<file path="config.mk">
export PLATFORM = asap7
export DESIGN_NAME = rob_head_flat
export DESIGN_NICKNAME = d
export VERILOG_FILES = /design/src/rtl/rob_head_if.sv /design/src/rtl/rob_head.sv /design/src/flat_wrapper.sv
export SDC_FILE = /design/constraint.sdc
export NUM_CORES = 2
export LEC_CHECK = 0
export BUFFER_PORTS_ARGS = -buffer_cell BUFx2_ASAP7_75t_R
export CORE_MARGIN = 1.2
export CORE_UTILIZATION = 34
export CORNER = TC
export CTS_CLUSTER_SIZE = 30
export DETAILED_ROUTE_END_ITERATION = 7
export GPL_TIMING_DRIVEN = 0
export PLACE_DENSITY = 0.62
export SYNTH_ARGS = -nofsm -noshare
export SYNTH_HDL_FRONTEND = slang
export SYNTH_SLANG_ARGS = --single-unit
</file>
<file path="constraint.sdc">
# times in ps, capacitances in fF
create_clock -name clk_in -period 1075 [get_ports clk_in]
set_input_delay 161.25 -clock clk_in [delete_from_list [all_inputs] [get_ports clk_in]]
set_output_delay 161.25 -clock clk_in [all_outputs]
set_load 2 [all_outputs]
</file>
<file path="src/rtl/rob_head_if.sv">
// Bundle of the reorder-buffer dispatch, writeback and commit signals.
// master is the buffer itself; slave is the core around it (dispatch, ALU, LSB, commit).
interface rob_head_if #(
  parameter int unsigned IDX_W      = 4,
  parameter int unsigned INSTR_ID_W = 8,
  parameter int unsigned ADDR_W     = 32
);
  logic                  alloc_en_in;
  logic [INSTR_ID_W-1:0] alloc_instr_id_in;
  logic [4:0]            alloc_rd_in;
  logic [IDX_W-1:0]      alloc_tag_out;
  logic                  rob_full_out;

  logic                  alu_wb_en_in;
  logic [IDX_W-1:0]      alu_wb_tag_in;
  logic [31:0]           alu_wb_value_in;
  logic                  alu_wb_jump_en_in;
  logic [ADDR_W-1:0]     alu_wb_jump_a_in;

  logic                  lsb_wb_en_in;
  logic [IDX_W-1:0]      lsb_wb_tag_in;
  logic [31:0]           lsb_wb_value_in;

  logic                  rob_to_commit_en_out;
  logic [INSTR_ID_W-1:0] instr_id_out;
  logic                  jump_en_out;
  logic [ADDR_W-1:0]     jump_a_out;
  logic [4:0]            commit_rd_out;
  logic [31:0]           commit_value_out;
  logic [IDX_W-1:0]      commit_tag_out;
  logic                  clear_branch_in;

  modport master (
    input  alloc_en_in, alloc_instr_id_in, alloc_rd_in,
    output alloc_tag_out, rob_full_out,
    input  alu_wb_en_in, alu_wb_tag_in, alu_wb_value_in, alu_wb_jump_en_in, alu_wb_jump_a_in,
    input  lsb_wb_en_in, lsb_wb_tag_in, lsb_wb_value_in,
    output rob_to_commit_en_out, instr_id_out, jump_en_out, jump_a_out,
    output commit_rd_out, commit_value_out, commit_tag_out,
    input  clear_branch_in
  );

  modport slave (
    output alloc_en_in, alloc_instr_id_in, alloc_rd_in,
    input  alloc_tag_out, rob_full_out,
    output alu_wb_en_in, alu_wb_tag_in, alu_wb_value_in, alu_wb_jump_en_in, alu_wb_jump_a_in,
    output lsb_wb_en_in, lsb_wb_tag_in, lsb_wb_value_in,
    input  rob_to_commit_en_out, instr_id_out, jump_en_out, jump_a_out,
    input  commit_rd_out, commit_value_out, commit_tag_out,
    output clear_branch_in
  );
endinterface

</file>
<file path="src/rtl/rob_head.sv">
// Reorder buffer: in-order allocation, out-of-order writeback, in-order retirement
// as a registered one-cycle commit pulse; a branch clear flushes everything.
module rob_head #(
  parameter int unsigned ROB_DEPTH  = 16,
  parameter int unsigned IDX_W      = 4,
  parameter int unsigned INSTR_ID_W = 8,
  parameter int unsigned ADDR_W     = 32
) (
  input  logic       clk_in,
  input  logic       rst_in,
  input  logic       rdy_in,
  rob_head_if.master bus
);
  localparam logic [IDX_W:0] DEPTH_CNT = (IDX_W+1)'(ROB_DEPTH);

  logic [ROB_DEPTH-1:0]  busy;
  logic [ROB_DEPTH-1:0]  ready;
  logic [INSTR_ID_W-1:0] ent_instr_id [ROB_DEPTH];
  logic [4:0]            ent_rd       [ROB_DEPTH];
  logic [31:0]           ent_value    [ROB_DEPTH];
  logic                  ent_jump_en  [ROB_DEPTH];
  logic [ADDR_W-1:0]     ent_jump_a   [ROB_DEPTH];

  logic [IDX_W-1:0] head;
  logic [IDX_W-1:0] tail;
  logic [IDX_W:0]   count;

  logic                  commit_en;
  logic [INSTR_ID_W-1:0] commit_instr_id;
  logic                  commit_jump_en;
  logic [ADDR_W-1:0]     commit_jump_a;
  logic [4:0]            commit_rd;
  logic [31:0]           commit_value;
  logic [IDX_W-1:0]      commit_tag;

  logic full;
  logic advance;
  logic do_alloc;
  logic do_retire;
  logic cnt_inc;
  logic alu_hit;
  logic lsb_hit;

  always_comb begin
    full      = (count == DEPTH_CNT);
    advance   = rdy_in && !bus.clear_branch_in;
    do_retire = busy[head] && ready[head];
    do_alloc  = bus.alloc_en_in && !full;
    // A request arriving alongside a retire keeps count unchanged even when full,
    // although the full flag still blocks the entry write itself.
    cnt_inc   = bus.alloc_en_in && (!full || do_retire);
    alu_hit   = bus.alu_wb_en_in && busy[bus.alu_wb_tag_in] && !ready[bus.alu_wb_tag_in];
    lsb_hit   = bus.lsb_wb_en_in && busy[bus.lsb_wb_tag_in] && !ready[bus.lsb_wb_tag_in]
                && !(alu_hit && (bus.alu_wb_tag_in == bus.lsb_wb_tag_in));
  end

  always_ff @(posedge clk_in or posedge rst_in) begin
    if (rst_in) begin
      busy  <= '0;
      ready <= '0;
      head  <= '0;
      tail  <= '0;
      count <= '0;
    end else if (bus.clear_branch_in) begin
      busy  <= '0;
      ready <= '0;
      head  <= '0;
      tail  <= '0;
      count <= '0;
    end else if (rdy_in) begin
      if (do_alloc) begin
        busy[tail]  <= 1'b1;
        ready[tail] <= 1'b0;
        tail        <= tail + 1'b1;
      end
      if (lsb_hit) ready[bus.lsb_wb_tag_in] <= 1'b1;
      if (alu_hit) ready[bus.alu_wb_tag_in] <= 1'b1;
      if (do_retire) begin
        busy[head]  <= 1'b0;
        ready[head] <= 1'b0;
        head        <= head + 1'b1;
      end
      count <= count + (IDX_W+1)'(cnt_inc) - (IDX_W+1)'(do_retire);
    end
  end

  // Payload needs no reset: it is only observed through busy/ready-qualified retirement.
  always_ff @(posedge clk_in) begin
    if (advance) begin
      if (do_alloc) begin
        ent_instr_id[tail] <= bus.alloc_instr_id_in;
        ent_rd[tail]       <= bus.alloc_rd_in;
        ent_jump_en[tail]  <= 1'b0;
        ent_jump_a[tail]   <= '0;
      end
      if (lsb_hit) ent_value[bus.lsb_wb_tag_in] <= bus.lsb_wb_value_in;
      if (alu_hit) begin
        ent_value[bus.alu_wb_tag_in]   <= bus.alu_wb_value_in;
        ent_jump_en[bus.alu_wb_tag_in] <= bus.alu_wb_jump_en_in;
        ent_jump_a[bus.alu_wb_tag_in]  <= bus.alu_wb_jump_a_in;
      end
    end
  end

  always_ff @(posedge clk_in or posedge rst_in) begin
    if (rst_in) begin
      commit_en       <= 1'b0;
      commit_instr_id <= '0;
      commit_jump_en  <= 1'b0;
      commit_jump_a   <= '0;
      commit_rd       <= '0;
      commit_value    <= '0;
      commit_tag      <= '0;
    end else if (bus.clear_branch_in) begin
      commit_en       <= 1'b0;
      commit_instr_id <= '0;
      commit_jump_en  <= 1'b0;
      commit_jump_a   <= '0;
      commit_rd       <= '0;
      commit_value    <= '0;
      commit_tag      <= '0;
    end else if (!rdy_in) begin
      commit_en <= 1'b0;
    end else if (do_retire) begin
      commit_en       <= 1'b1;
      commit_instr_id <= ent_instr_id[head];
      commit_jump_en  <= ent_jump_en[head];
      commit_jump_a   <= ent_jump_a[head];
      commit_rd       <= ent_rd[head];
      commit_value    <= ent_value[head];
      commit_tag      <= head;
    end else begin
      commit_en <= 1'b0;
    end
  end

  assign bus.alloc_tag_out        = tail;
  assign bus.rob_full_out         = full;
  assign bus.rob_to_commit_en_out = commit_en;
  assign bus.instr_id_out         = commit_instr_id;
  assign bus.jump_en_out          = commit_jump_en;
  assign bus.jump_a_out           = commit_jump_a;
  assign bus.commit_rd_out        = commit_rd;
  assign bus.commit_value_out     = commit_value;
  assign bus.commit_tag_out       = commit_tag;
endmodule

</file>
<file path="src/flat_wrapper.sv">
// flat-port wrapper written by rule: the top's interface ports become plain ports
module rob_head_flat 
#(
  parameter int unsigned ROB_DEPTH  = 16,
  parameter int unsigned IDX_W      = 4,
  parameter int unsigned INSTR_ID_W = 8,
  parameter int unsigned ADDR_W     = 32
)
  (clk_in, rst_in, rdy_in, bus_alloc_en_in, bus_alloc_instr_id_in, bus_alloc_rd_in, bus_alloc_tag_out, bus_rob_full_out, bus_alu_wb_en_in, bus_alu_wb_tag_in, bus_alu_wb_value_in, bus_alu_wb_jump_en_in, bus_alu_wb_jump_a_in, bus_lsb_wb_en_in, bus_lsb_wb_tag_in, bus_lsb_wb_value_in, bus_rob_to_commit_en_out, bus_instr_id_out, bus_jump_en_out, bus_jump_a_out, bus_commit_rd_out, bus_commit_value_out, bus_commit_tag_out, bus_clear_branch_in);
  rob_head_if #(.IDX_W(IDX_W), .INSTR_ID_W(INSTR_ID_W), .ADDR_W(ADDR_W)) bus_i ();
  input  logic clk_in;
  input  logic rst_in;
  input  logic rdy_in;
  input wire logic [$bits(bus_i.alloc_en_in)-1:0] bus_alloc_en_in;
  input wire logic [$bits(bus_i.alloc_instr_id_in)-1:0] bus_alloc_instr_id_in;
  input wire logic [$bits(bus_i.alloc_rd_in)-1:0] bus_alloc_rd_in;
  output wire logic [$bits(bus_i.alloc_tag_out)-1:0] bus_alloc_tag_out;
  output wire logic [$bits(bus_i.rob_full_out)-1:0] bus_rob_full_out;
  input wire logic [$bits(bus_i.alu_wb_en_in)-1:0] bus_alu_wb_en_in;
  input wire logic [$bits(bus_i.alu_wb_tag_in)-1:0] bus_alu_wb_tag_in;
  input wire logic [$bits(bus_i.alu_wb_value_in)-1:0] bus_alu_wb_value_in;
  input wire logic [$bits(bus_i.alu_wb_jump_en_in)-1:0] bus_alu_wb_jump_en_in;
  input wire logic [$bits(bus_i.alu_wb_jump_a_in)-1:0] bus_alu_wb_jump_a_in;
  input wire logic [$bits(bus_i.lsb_wb_en_in)-1:0] bus_lsb_wb_en_in;
  input wire logic [$bits(bus_i.lsb_wb_tag_in)-1:0] bus_lsb_wb_tag_in;
  input wire logic [$bits(bus_i.lsb_wb_value_in)-1:0] bus_lsb_wb_value_in;
  output wire logic [$bits(bus_i.rob_to_commit_en_out)-1:0] bus_rob_to_commit_en_out;
  output wire logic [$bits(bus_i.instr_id_out)-1:0] bus_instr_id_out;
  output wire logic [$bits(bus_i.jump_en_out)-1:0] bus_jump_en_out;
  output wire logic [$bits(bus_i.jump_a_out)-1:0] bus_jump_a_out;
  output wire logic [$bits(bus_i.commit_rd_out)-1:0] bus_commit_rd_out;
  output wire logic [$bits(bus_i.commit_value_out)-1:0] bus_commit_value_out;
  output wire logic [$bits(bus_i.commit_tag_out)-1:0] bus_commit_tag_out;
  input wire logic [$bits(bus_i.clear_branch_in)-1:0] bus_clear_branch_in;
  assign bus_i.alloc_en_in = bus_alloc_en_in;
  assign bus_i.alloc_instr_id_in = bus_alloc_instr_id_in;
  assign bus_i.alloc_rd_in = bus_alloc_rd_in;
  assign bus_alloc_tag_out = bus_i.alloc_tag_out;
  assign bus_rob_full_out = bus_i.rob_full_out;
  assign bus_i.alu_wb_en_in = bus_alu_wb_en_in;
  assign bus_i.alu_wb_tag_in = bus_alu_wb_tag_in;
  assign bus_i.alu_wb_value_in = bus_alu_wb_value_in;
  assign bus_i.alu_wb_jump_en_in = bus_alu_wb_jump_en_in;
  assign bus_i.alu_wb_jump_a_in = bus_alu_wb_jump_a_in;
  assign bus_i.lsb_wb_en_in = bus_lsb_wb_en_in;
  assign bus_i.lsb_wb_tag_in = bus_lsb_wb_tag_in;
  assign bus_i.lsb_wb_value_in = bus_lsb_wb_value_in;
  assign bus_rob_to_commit_en_out = bus_i.rob_to_commit_en_out;
  assign bus_instr_id_out = bus_i.instr_id_out;
  assign bus_jump_en_out = bus_i.jump_en_out;
  assign bus_jump_a_out = bus_i.jump_a_out;
  assign bus_commit_rd_out = bus_i.commit_rd_out;
  assign bus_commit_value_out = bus_i.commit_value_out;
  assign bus_commit_tag_out = bus_i.commit_tag_out;
  assign bus_i.clear_branch_in = bus_clear_branch_in;
  rob_head #(.ROB_DEPTH(ROB_DEPTH), .IDX_W(IDX_W), .INSTR_ID_W(INSTR_ID_W), .ADDR_W(ADDR_W)) u_core (.clk_in(clk_in), .rst_in(rst_in), .rdy_in(rdy_in), .bus(bus_i));
endmodule
</file>
==> summary.txt <==
Status: complete, no violations
Slew of the pin with the lowest slew margin: 193 ps
Final slew viol count: 0
Share of layout cells above drive strength 1: 35.0%
Critical Path RT: 1158 ps
Hold_sp: u_core.bus.commit_tag_out[3]
Die span in y: 58.7 um
Post-synth top flop: DFFHQNx1
Hold_buf cts: 0
Clk root buf: BUFx16f
# Max-Cap Violations: 0
Nets: 9485
Port buffer count: 208
Drt total wl: 40300 um
Design Power: 4.03 mW
GRT Total Usage: 13.3%
Synthesized area per cell: 0.121 um^2
TritonRoute pass-1 iters: 6
Reg2Reg Capture Point: u_core.bus.jump_a_out[5]
M4 Routed Length: 5920 um
GPL Wtd Cong: 0.662
Hold Path End: u_core.bus.commit_tag_out[3]
CP max FO: 10
CP Launch Type: flop
Unique cell type count in the Yosys netlist: 45
H-tree depth: 3
Die width: 58.7 um
Area grow syn2layout: 8.00%
Final worst setup slack: 484 ps
Routed M3 length: 18800 um
Ports: 213
FILL cells: 15000
FF+latch area: 412 um^2
Via count: 88500
Antenna Nets Post-Route: 0
Synth Warn #: 1
Final-report setup violation count: 0
Final Non-Filler Cells: 10100
Synth area leader: DFFHQNx1
Min Tclk post-route: 591 ps
Hold depth: 1
Placed Area: 0.00112 mm^2
Vias in the first global route: 74200
Clock sinks: 1376
DP HPWL: 31100 um
Worst-case clock buffer depth: 3
Mapped Area: 0.00108 mm^2
Period utilization: 55.0%
Inst Count DP: 9905
First-pass GRT wire length: 53400 um
Static leakage: 1220 nW
Register-to-Register Path Depth: 11
Avg WL per Cell: 4.01 um
Fin area: 0.00117 mm^2
DR iter-0 viols: 2245
Site row count: 208
Clk Latency, worst-skew pair: 115 ps
Seq cells post-synth: 1376
Cts bufs inserted: 78
Sum Neg Setup Slack: 0 ps
Highest Clock Rate: 1690 MHz
Hold Crit Class: reg -> reg
RSZ-0062 raised after global routing: false
Initial Util: 34.2%
Total gr overflow: 0
Wl on M2: 13600 um
Die area: 0.00345 mm^2
Cells after synthesis: 8941
Final Hold Fails: 0
Clk slew on worst S/H paths: 17 ps
Post-synth ARST share: 9.30%
CP Capture Type: flop
Yosys top cell area share: 33.7%
Dominant cells by area after synthesis: DFFHQNx1, AO21x1, NAND2x1
CORE AREA: 0.00316 mm^2
Largest net degree at the start of global routing: 43
Sequential area share after synthesis: 38.2%
# DRC: 0
Crit Path Category: reg -> reg
N_diodes: 0
Worst endpoint data arrival time: 675 ps
Post-Route Skew: 15.1 ps
Multi-input logic area: 566 um^2
Critical R2R Launch: u_core.head[3]
Resize count post-CTS: 0
Maximum vdd drop: 1.88 mV
CTS tree: done
Flop-to-flop setup slack: 484 ps
Relative slew slack: 39.6%
Vias/cell: 8.81
Post-CTS setup buffers: 0
Post-place setup slack: 386 ps
Pwr dens: 3450 mW/mm^2
-- area by class of cell --
class,count,area share [%]
well taps,626,1.57
tie cells,128,0.480
inverters,739,2.78
repair buffers,211,1.40
plain buffers,888,5.86
clock inverters,29,0.306
flip-flops and latches,1376,35.4
clock buffers,116,3.65
multi-input cells,5937,48.6
-- cells by family (layout without fill, tap and decap cells) --
logic type | Yosys count | after routing | synth area share (%)
compound gates | 3103 | 3103 | 29.2
xor+xnor | 10 | 10 | 0.149
fa+ha+maj | 1 | 1 | 0.0189
buf+inv | 1627 | 1983 | 9.33
flops | 1376 | 1376 | 38.2
other cells | 1 | 128 | 0.00405
simple gates | 2823 | 2823 | 23.0
-- per-layer routing --
| layer | GRT usage [%] | part of all wire (%) | vias to the layer above |
|---|---|---|---|
| M6 | 0.268 | 0.23 | 21 |
| M1 | - | - | 30700 |
| M2 | 28.8 | 34 | 49100 |
| M7 | 0.151 | 0.16 | - |
| M3 | 26.7 | 47 | 7677 |
| M4 | 5.61 | 15 | 891 |
| M5 | 3.69 | 4.4 | 45 |
-- critical path, stage by stage, from the launching register on --
cell and delay (ps):
DFFASRHQNx1 54, BUFx2 44, INVx1 88, NAND2x1 60, OA33x2 41, NAND3x1 15
OR3x1 31, BUFx3 29, BUFx2 57, BUFx2 58, NAND2x1 22, AND3x1 26
-- metrics by stage --
step | hold WS (ps) | utilization [%]
floorplan | 55.7 | -
global placement | 58.3 | 35.4
detailed placement | 58.6 | 35.4
CTS | 45.5 | 36.9
global route | 56.1 | 36.9
finish | 58.4 | 36.9
-- cell usage in the layout, fill, tap and decap left out, types with 368 or more instances in the layout --
cell type and count:
AND2x2 619, AND3x1 486, AO21x1 1318, BUFx2 996
DFFHQNx1 1248, INVx1 737, NAND2x1 1027, OA211x2 668
OA21x2 689, OAI21x1 368
-- cell usage after synthesis, types with 287 or more instances --
library cell  count
AND3x1          486
OA211x2         668
OR3x1           287
NAND2x1        1027
AND2x2          619
OA21x2          689
AO21x1         1318
INVx1           738
DFFHQNx1       1248
NOR2x1          300
OAI21x1         368
BUFx2           783
-- sequential cells by signal, indices dropped and copies added (netlist names) --
signal,flops
u_core.ent_jump_a,512
u_core.ent_instr_id,128
u_core.bus.alloc_tag_out,4
u_core.ent_rd,80
u_core.ready,16
u_core.ent_jump_en,16
u_core.bus.instr_id_out,8
u_core.busy,16
u_core.bus.commit_tag_out,4
u_core.bus.commit_value_out,32
u_core.ent_value,512
u_core.bus.commit_rd_out,5
u_core.head,4
u_core.bus.rob_to_commit_en_out,1
u_core.bus.jump_en_out,1
u_core.count,5
u_core.bus.jump_a_out,32
-- how the worst max path moves through the flow --
stage,from,depth (start not counted),slack (ps),end
2_1_floorplan,bus_alu_wb_tag_in[2],13,561,u_core.ent_value[12][12]
3_3_place_gp,rst_in,2,345,u_core.bus.commit_value_out[12]
3_5_place_dp,bus_alu_wb_tag_in[1],12,386,u_core.ent_jump_a[6][23]
4_1_cts,u_core.head[3],11,478,u_core.bus.jump_a_out[5]
5_1_grt,u_core.head[3],11,464,u_core.bus.jump_a_out[5]
6_report,u_core.head[3],11,484,u_core.bus.jump_a_out[5]
-- power by group --
part | total [mW] | switching, mW | internal [mW]
registers | 1.89 | 0.128 | 1.76
clock network | 1.49 | 0.594 | 0.901
logic | 0.642 | 0.272 | 0.369
total | 4.03 | 0.994 | 3.03
Note: power is estimated with default switching activity, not from simulation.
